==> config.mk <==
export PLATFORM = asap7
export DESIGN_NAME = img_pxl_loader
export DESIGN_NICKNAME = d
export VERILOG_FILES = /design/src/rtl/img_pxl_loader.sv
export SDC_FILE = /design/constraint.sdc
export NUM_CORES = 1
export LEC_CHECK = 0
export ABC_AREA = 1
export BUFFER_PORTS_ARGS = -buffer_cell BUFx2_ASAP7_75t_R
export CORE_ASPECT_RATIO = 0.7
export CORE_MARGIN = 2
export CORE_UTILIZATION = 55
export CORNER = BC
export CTS_CLUSTER_DIAMETER = 20
export CTS_CLUSTER_SIZE = 30
export DETAILED_ROUTE_END_ITERATION = 8
export MAX_ROUTING_LAYER = M5
export PLACE_DENSITY = 0.89
export SETUP_SLACK_MARGIN = 10.0
export SLEW_MARGIN = 40
export SYNTH_ARGS = -nofsm -noshare
export SYNTH_HDL_FRONTEND = slang
export SYNTH_SLANG_ARGS = --single-unit
==> constraint.sdc <==
# times in ps, capacitances in fF
create_clock -name clk -period 360 [get_ports clk]
set_input_delay 36 -clock clk [delete_from_list [all_inputs] [get_ports clk]]
set_output_delay 36 -clock clk [all_outputs]
set_load 5 [all_outputs]
==> src/rtl/img_pxl_loader.sv <==
// img_pxl_loader: raster pixel stream -> detector input frame-buffer writes, then run/done handoff.
// Define IMG_PXL_LOADER_LAST_CHECK_EN to check s_last framing and drive frame_err.
module img_pxl_loader #(
  parameter int IMG_W = 5,
  parameter int IMG_H = 5,
  parameter int PXL_W = 8,
  parameter int X_W   = $clog2(IMG_W),
  parameter int Y_W   = $clog2(IMG_H)
) (
  input  logic             clk,
  input  logic             rst_n,
  input  logic             s_valid,
  output logic             s_ready,
  input  logic [PXL_W-1:0] s_data,
  input  logic             s_last,
  output logic             frame_buf_in_wr_en,
  output logic [X_W-1:0]   frame_buf_in_wr_x,
  output logic [Y_W-1:0]   frame_buf_in_wr_y,
  output logic [PXL_W-1:0] frame_buf_in_wr_data_pxl,
  output logic             run,
  input  logic             done,
  output logic             frame_err,
  output logic [7:0]       frame_cnt
);

  typedef enum logic [1:0] {LOAD, START, RUN, DRAIN} state_t;

  localparam logic [X_W-1:0] X_MAX = X_W'(IMG_W - 1);
  localparam logic [Y_W-1:0] Y_MAX = Y_W'(IMG_H - 1);

  state_t         state, next_state;
  logic [X_W-1:0] x;
  logic [Y_W-1:0] y;
  logic           hs;
  logic           at_end;
  logic           early_last;
  logic           done_hit;
  logic           ready_d;
  logic           run_d;

  // s_ready is a flop equal to (state == LOAD) after the first edge, so it can gate the handshake.
  assign hs     = s_valid && s_ready;
  assign at_end = (x == X_MAX) && (y == Y_MAX);

`ifdef IMG_PXL_LOADER_LAST_CHECK_EN
  assign early_last = s_last && !at_end;
`else
  logic unused_last;
  assign early_last  = 1'b0;
  assign unused_last = s_last;
`endif

  always_ff @(posedge clk or negedge rst_n) begin
    if (!rst_n) state <= LOAD;
    else        state <= next_state;
  end

  always_comb begin
    // NOTE: default first so every path assigns next_state and no latch is inferred.
    next_state = state;
    case (state)
      LOAD:    if (hs && at_end) next_state = START;
      START:   next_state = RUN;
      RUN:     if (done) next_state = DRAIN;
      DRAIN:   if (!done) next_state = LOAD;
      default: next_state = LOAD;
    endcase
  end

  // Registered outputs are computed one cycle early from the state decode.
  always_comb begin
    ready_d = (next_state == LOAD);
    run_d   = (state == RUN);
  end

  always_ff @(posedge clk or negedge rst_n) begin
    if (!rst_n) begin
      s_ready                  <= 1'b0;
      run                      <= 1'b0;
      frame_buf_in_wr_en       <= 1'b0;
      frame_buf_in_wr_x        <= '0;
      frame_buf_in_wr_y        <= '0;
      frame_buf_in_wr_data_pxl <= '0;
      x                        <= '0;
      y                        <= '0;
      done_hit                 <= 1'b0;
      frame_cnt                <= 8'd0;
    end else begin
      // NOTE: non-blocking assignments keep every flop sampling pre-edge values.
      s_ready            <= ready_d;
      run                <= run_d;
      frame_buf_in_wr_en <= hs;
      done_hit           <= (state == RUN) && done;
      frame_cnt          <= frame_cnt + 8'(done_hit);
      if (hs) begin
        frame_buf_in_wr_x        <= x;
        frame_buf_in_wr_y        <= y;
        frame_buf_in_wr_data_pxl <= s_data;
        if (at_end || early_last) begin
          x <= '0;
          y <= '0;
        end else if (x == X_MAX) begin
          x <= '0;
          y <= y + Y_W'(1);
        end else begin
          x <= x + X_W'(1);
        end
      end
    end
  end

`ifdef IMG_PXL_LOADER_LAST_CHECK_EN
  always_ff @(posedge clk or negedge rst_n) begin
    if (!rst_n) frame_err <= 1'b0;
    else        frame_err <= hs && (s_last != at_end);
  end
`else
  assign frame_err = 1'b0;
`endif

endmodule

Word-level counts from Yosys, hierarchy flattened
Index checks and enable logic that the tools add are counted. W data, S select, Z words.

Output and inout port bits: 26. Word-level logic and storage cells: 35. Input bits: 13. Flip-flop bits (word level): 34.

Reduce and logical (&&, ||, !) cells: 8. Equality and inequality tests: 5. Multiplexer cells: 8. Add/subtract/negate cells: 3.

Operators by type and width (count): $mux W3 (4); $add A8 B1 Y8 (1); $pmux W2 S4 (1); $add A3 B1 Y3 const B (2); $eq A3 B3 Y1 const B (2); $mux W2 (3); $eq A2 B2 Y1 const B (2); $logic_and A1 B1 Y1 (4); $logic_not A2 Y1 (2); $eq A2 B1 Y1 const B (1); $reduce_and A2 Y1 (1); $reduce_bool A2 Y1 (1).

Logic depth before layout (Yosys ltp)
Gate-level depths: netlist of run 1.

Word-level depth: 6. Gate-level depth with buffers: 6. Gate-level depth less buffers: 5.

Least setup slack after synthesis of run 1
OpenSTA, ideal clock, no wires.

Kind: register to register. Start: register x[1]. End: register y[1]. Period minus slack after synthesis: 140.9 ps. Buffers on the path: 0. Data arrival time: 125.8 ps. Stages on the path, launching flop included: 6. Required time: 344.9 ps. Slack: 219.1 ps. Path through: DFFASRHQNx1 -> NAND2x2 -> NOR2x2 -> NAND2x2 -> NOR2x2 -> AOI21x1.

Cells in the longest elaborated chain, start to end: 4. Elaborated cells on any way between the ends: 5.

RTL lines: start, declared (RTL line 32) `logic [X_W-1:0] x;`; start signal, assigned (RTL line 106) `x <= x + X_W'(1);`; $eq A3 B3 Y1 (*) (RTL line 43, 102); $logic_and A1 B1 Y1 (RTL line 43) `assign at_end = (x == X_MAX) && (y == Y_MAX);`; $reduce_bool A2 Y1 (no line); $reduce_and A2 Y1 (no line); end signal, assigned (RTL line 104) `y <= y + Y_W'(1);`; end, declared (RTL line 33) `logic [Y_W-1:0] y;`.

Mark *: on every way between the ends. The rest lies on a longest branch, timed or not. A chain may end at the register's enable or synchronous reset.

Final worst setup path of run 1
Start: register s_ready. End: register y[1].

Cells in the longest elaborated chain, start to end: 2.

RTL lines: start, declared (RTL line 13) `output logic s_ready,`; start signal, assigned (RTL line 90) `s_ready <= ready_d;`; $logic_and A1 B1 Y1 (RTL line 42) `assign hs = s_valid && s_ready;`; $reduce_and A2 Y1 (no line).

No other way between the ends.

==> impl_metrics.yaml, run 1 <==
synth:
  synth_area_um2: 23.9
  yosysUniqueCellTypes: 23
  synth-seq-cells: 34
  syn_inst: 156
  ys_warn_count: 1
  avgSynthCellArea_um2: 0.153
  yosysSeqAreaShare_pct: 53.9
placement:
  io_buffers: 36
  pre_cts_ws_ps: 178
  gp_congestion: 0.556
  dp_hpwl_um: 303
  placed_area_um2: 28.2
global_route:
  grt_overflow: 0
  grt_pass1_vias: 1361
  grt_pass1_wl_um: 614
  grt_max_degree: 35
  grt.total_usage_pct: 5.65
timing:
  hold_slack_ps: 8.71
  fmax_mhz: 5590
  tightest_slew_ps: 112
  setup_viol: 0
  slew_viol_final: 0
  slew_headroom_pct: 65.0
  hold_viol: 0
  finalSetupTns_ps: 0
  fin_crit_sh_pct: 49.7
  min_period_ps: 179
  setup_ws_ps: 181
  rsz0062_at_grt: "false"
  finClkSkew_ps: 3.45
worst_setup_path:
  critPathKind: "reg2reg"
  critical_path.startpoint: "s_ready"
  path_max_fanout: 31
  crit_required_ps: 385
  cp_slowest_cell: "DFFASRHQNx1"
  crit_top_cell: "NOR2x2"
  crit_path_end_kind: "flip-flop"
  slowest_delay_ps: 51
  crit_chain: "NOR2x2 > NAND2x2 > NOR2x2 > AOI21x1"
  startpoint_type: "flip-flop"
  regToRegStartpoint: "s_ready"
  crit_arrival_ps: 204
  reg2regPathDepth: 4
drt:
  dr_wl_m4_um: 39
  top_layer: "M5"
  detail-route-antenna-nets: 0
  initialDrtViolationCount: 35
  viasPerCell: 5.41
  dr.pass1.iters: 2
  via_count: 1433
  m2_length_um: 138
  drc_errors: 0
  wl_um: 377
  wl_per_cell_um: 1.42
  m3WireLength_um: 167
final_layout:
  fillers: 219
  ff_latch_area_um2: 12.9
  stdcell_area_um2: 28.8
  area_growth_syn_to_layout_pct: 20.5
  final_util_pct: 71.8
  multi_input_area_um2: 8.60
  antenna_cells: 0
  fin_nets: 239
  layout-drive-gt1-share_pct: 31.3
clocking:
  cts_sinks: 34
  cts_buffers: 5
  cts-root-buf: "BUFx2"
  holdBufCountCts: 0
  clkTransAtPathRegs_ps: 23
  cts_tree: "done"
  htreeDepth: 2
  ctsResizeCount: 0
  clock_path_buffers: 2
  clk_latency_ps: 37
  cts_setup_buffers: 0
floorplan:
  core_um2: 40.2
  dieHeight_um: 9.52
  die_x_um: 11.9
  die_area_um2: 113
  initial_utilization_pct: 59.6
  pin_count: 39
  row_count: 19
pwr:
  leakagePower_nw: 12.5
  vdd_ir_drop_max_mv: 6.56
  power.density_mw_per_mm2: 25000
hold_path:
  hp-class: "in2reg"
  min-delay-start: "s_data[4]"
  min_path_cells: 2
run:
  cap_viol_max_count: 0
run_status:
  outcome: "finished clean"
==> through the flow <==
stage | instances | total power [mW]
detailed placement | 257 | 0.657
CTS | 265 | 0.727
floorplan | 189 | 0.592
global route | 265 | 0.748
finish | 265 | 0.722
global placement | 257 | 0.649
==> synth_stat cells <==
cell | n | share of area, %
NOR3x1 | 1 | 0.67
INVx1 | 31 | 5.7
BUFx12f | 2 | 2.2
INVx3 | 1 | 0.30
XNOR2x2 | 1 | 0.67
AND2x2 | 4 | 1.5
OA21x2 | 4 | 1.7
BUFx4f | 1 | 0.49
NOR2x2 | 6 | 3.7
OAI21x1 | 3 | 1.5
NAND2x1 | 7 | 2.6
NOR2x1 | 23 | 8.4
BUFx2 | 3 | 0.91
AOI21x1 | 4 | 2.0
AO21x1 | 13 | 4.8
TIEHIx1 | 1 | 0.18
NAND3x1 | 1 | 0.67
AND3x1 | 4 | 1.5
DFFASRHQNx1 | 34 | 54
XOR2x2 | 7 | 4.7
INVx2 | 1 | 0.24
TIELOx1 | 1 | 0.18
NAND2x2 | 3 | 1.8
==> worst max-delay path, delay by kind of cell, from the launching register on <==
family             cells  cell delay (ps)
AOI/OAI and AO/OA      1               11
and+or+nand+nor        3              101
DFF                    1               51
==> layout by cell type, fill, tap and decap left out <==
cell type and count:
XNOR2x2 1, OAI21x1 3, INVx3 2, INVx2 1, AO21x1 13, TIELOx1 1, AOI21x1 4, NAND2x1 7
TIEHIx1 34, NOR3x1 1, NAND3x1 1, NOR2x1 23, AND2x2 4, NOR2x2 6, OA21x2 4, XOR2x2 7
BUFx2 43, NAND2x2 3, INVx1 31, AND3x1 4, DFFASRHQNx1 34
==> logic make-up after synthesis <==
| logic type | Yosys count | share of synthesized area (%) |
|---|---|---|
| AOI/OAI and AO/OA | 24 | 9.87 |
| buffers and inverters | 39 | 9.81 |
| DFF | 34 | 53.9 |
| other | 2 | 0.366 |
| and+or+nand+nor | 49 | 20.7 |
| xor gates and xnor gates | 8 | 5.36 |
==> final timing paths <==
path | endpoint | slack (ps)
max | y[1] | 181
min | frame_buf_in_wr_data_pxl[4] | 9
max reg2reg | y[1] | 181
min reg2reg | y[2] | 39
max in group asynchronous | frame_buf_in_wr_en | 323
min in group asynchronous | state[1] | 13
==> per-layer routing <==
metal / track usage [%] / vias up
M1: - / 561
M2: 8.87 / 764
M3: 7.63 / 80
M4: 2.33 / 28
M5: 2.71 / 0
M6: - / 0
M7: - / -
==> final cells by class <==
cell class	instances	share of cell area [%]
clock buffer	7	1.77
tie	35	5.31
clock inverter	1	0.253
timing repair buffer	36	9.10
tap	38	3.84
inverter	33	5.16
sequential	34	44.7
multi-input combinational	81	29.8
==> power by group <==
group	switching (mW)	leakage (nW)	total [mW]	internal (mW)
clock network	0.0459	0.353	0.0731	0.0272
logic	0.203	8.27	0.353	0.150
registers	0.0647	3.91	0.295	0.231
total	0.314	12.5	0.722	0.408
==> state kept, by name, indices dropped and copies added (netlist names), 2 cells and up <==
register,cells
frame_buf_in_wr_data_pxl,8
x,3
y,3
state,2
frame_cnt,8
frame_buf_in_wr_x,3
frame_buf_in_wr_y,3
Power figures use the tool's default switching activity.
==> inputs of run 2 (changes only) <==
--- a/config.mk
+++ b/config.mk
@@ -5,17 +5,17 @@
 export SDC_FILE = /design/constraint.sdc
 export NUM_CORES = 1
 export LEC_CHECK = 0
-export ABC_AREA = 1
+export ABC_AREA = 0
 export BUFFER_PORTS_ARGS = -buffer_cell BUFx2_ASAP7_75t_R
 export CORE_ASPECT_RATIO = 0.7
 export CORE_MARGIN = 2
-export CORE_UTILIZATION = 55
+export CORE_UTILIZATION = 49
 export CORNER = BC
 export CTS_CLUSTER_DIAMETER = 20
 export CTS_CLUSTER_SIZE = 30
 export DETAILED_ROUTE_END_ITERATION = 8
 export MAX_ROUTING_LAYER = M5
-export PLACE_DENSITY = 0.89
+export PLACE_DENSITY = 0.85
 export SETUP_SLACK_MARGIN = 10.0
 export SLEW_MARGIN = 40
 export SYNTH_ARGS = -nofsm -noshare
==> constraint.sdc (replaced) <==
# times in ps, capacitances in fF
create_clock -name clk -period 160 [get_ports clk]
set_input_delay 16 -clock clk [delete_from_list [all_inputs] [get_ports clk]]
set_output_delay 16 -clock clk [all_outputs]
set_load 5 [all_outputs]
==> run 2 against run 1 <==
Maximum frequency grew 17%; critical path depth is the same; combinational power grew 140%; final cell count grew 8.3%; cell area grew 6.5%; sequential share of layout area shrank 2.7 points; synthesized cell count shrank 7.1%; clock power grew to 3.0 times the previous value; clock-buffer cell count grew 1.
==> impl_metrics.yaml, run 2 <==
run_status:
  outcome: "finished clean"
timing:
  rsz0062_at_grt: "true"
  slew_headroom_pct: 65.2
  fin_crit_sh_pct: 95.8
  min_period_ps: 153
  slew_viol_final: 0
  setup_ws_ps: 6.79
  fmax_mhz: 6530
  tightest_slew_ps: 111
  finClkSkew_ps: 3.14
  hold_viol: 0
  hold_slack_ps: 2.28
  setup_viol: 0
synth:
  yosysUniqueCellTypes: 29
  synth_ff_type: "DFFASRHQNx1"
  yosysMostFrequentCell: "DFFASRHQNx1"
  synth_xor_area_share_pct: 5.75
  yosysTopAreaCellShare_pct: 57.1
  synth_area_um2: 22.6
  synth-adder-area-share_pct: 0
  ys_warn_count: 1
  synth-compound-area-share_pct: 11.6
  synthTopCellsByCount: "DFFASRHQNx1, INVx1, AND3x1"
  synth_comb_area_leader: "simple AND/OR/NAND/NOR gates"
  synth_top_area_cell: "DFFASRHQNx1"
  synth.area.top_cells: "DFFASRHQNx1, INVx1, OA21x2"
  synth-seq-cells: 34
  yosysSeqAreaShare_pct: 57.1
  syn_inst: 145
  avgSynthCellArea_um2: 0.156
  synth_simple_gate_area_share_pct: 16.0
  synthArstFlopShare_pct: 100
placement:
  dp_hpwl_um: 334
  io_buffers: 36
  pre_cts_ws_ps: 6.66
  gp_congestion: 0.556
  dpl.cell_count: 261
clocking:
  cts_buffers: 5
  clk_latency_ps: 37
  clock_path_buffers: 2
  clkTransAtPathRegs_ps: 22
  cts_tree: "done"
  htreeDepth: 2
  cts-root-buf: "BUFx2"
  cts_sinks: 34
final_layout:
  area_growth_syn_to_layout_pct: 36.0
  final_common_cell: "BUFx2"
  fin_nets: 259
  fillers: 231
  antenna_cells: 0
  final_cell_mix: "BUFx2, DFFASRHQNx1, TIEHIx1"
  ff_latch_area_um2: 12.9
  stdcell_count: 287
  multi_input_area_um2: 7.58
  largest_registers: "frame_buf_in_wr_data_pxl x8, frame_cnt x8"
  layout-drive-gt1-share_pct: 41.7
floorplan:
  dieHeight_um: 9.68
  die_x_um: 12.1
  row_count: 20
  pin_count: 39
  core_um2: 43.4
  die_area_um2: 117
  initial_utilization_pct: 52.0
worst_setup_path:
  path_max_fanout: 4
  r2r-end: "frame_cnt[7]"
  crit_required_ps: 184
  startpoint_type: "flip-flop"
  crit_path_end: "frame_cnt[7]"
  regToRegStartpoint: "frame_cnt[2]"
  crit_chain: "OR4x2 > OR4x1 > OR2x2 > XNOR2x1"
  reg2reg_slack_ps: 7
  cp_slowest_cell: "DFFASRHQNx1"
  crit_arrival_ps: 177
  critical_path.startpoint: "frame_cnt[2]"
  slowest_delay_ps: 45
  crit_path_end_kind: "flip-flop"
  critPathKind: "reg2reg"
  reg2regPathDepth: 4
global_route:
  grt_pass1_vias: 1465
  grt_overflow: 0
  grt_max_degree: 35
  grt.total_usage_pct: 6.15
  grt_pass1_wl_um: 696
pwr:
  vdd_ir_drop_max_mv: 14.6
  leakagePower_nw: 15.2
  power.density_mw_per_mm2: 54400
drt:
  via_count: 1585
  dr.pass1.iters: 3
  drc_errors: 0
  wl_um: 437
  detail-route-antenna-nets: 0
  viasPerCell: 5.52
  initialDrtViolationCount: 47
  wl_per_cell_um: 1.52
run:
  cap_viol_max_count: 0
hold_path:
  hp-class: "in2async"
## run 2: cell count changes after synthesis, moves of 6 or more
cell	previous run	this run
AND3x1	4	11
NOR2x1	23	3
NOR2x2	6	0
XOR2x2	7	1
OA21x2	4	10
OR3x1	0	8
## run 2: through the flow
stage	area (um2)	utilization [%]	TNS [ps]	power (mW)
after floorplan	24.0	-	-13.7	1.20
after global routing	30.7	70.7	0	1.73
after CTS	30.2	69.5	0	1.65
after detailed placement	28.2	65.0	0	1.41
after global placement	28.2	65.0	0	1.40
final	30.7	70.7	0	1.67
## run 2: worst max-delay path, delay by kind of cell (launching register included)
family	cells	cell delay, ps
AND/OR/NAND/NOR	3	86
XOR/XNOR	1	8
flip-flops	1	45
## run 2: layout make-up
cell class                 count  share of cell area, %
clock buffer                   8                   2.75
inverter                      34                   5.08
multi-input combinational     71                   24.7
sequential                    34                   42.0
tap                           40                   3.80
tie                           35                   4.99
timing repair buffer          65                   16.7
## run 2: worst min-delay path by stage
stage / slack, ps / from / end / cells past startpoint
finish: 2 / rst_n / frame_cnt[7] / 2
global route: 3 / rst_n / frame_cnt[7] / 2
CTS: 5 / s_data[1] / frame_buf_in_wr_data_pxl[1] / 3
detailed placement: 30 / done / done_hit / 2
global placement: 30 / done / done_hit / 2
floorplan: -0.9 / rst_n / done_hit / 0
## run 2: per-layer routing
layer	track usage, %	wire [um]
M4	2.07	37
M6	-	0
M2	10.0	166
M3	8.70	204
M5	2.42	29
M7	-	0
## run 2: kinds of logic after synthesis
group	Yosys count
compound gates	26
simple gates	37
xor+xnor	8
flops	34
buf+inv	38
other cells	2
## run 2: power by group
group | leakage (nW) | switching, mW | internal, mW
registers | 3.94 | 0.0862 | 0.507
logic | 10.6 | 0.463 | 0.392
clock network | 0.641 | 0.102 | 0.120
## run 2: what timing repair did
action / in CTS / in global routing
setup buffers: 4 / 4
endpoints found under the hold margin: 43 / 0
hold buffers: 10 / 0
endpoints found under the setup margin: 5 / 6
resized for setup: 1 / 2
cloned: 0 / 0
pin swaps: 3 / 4
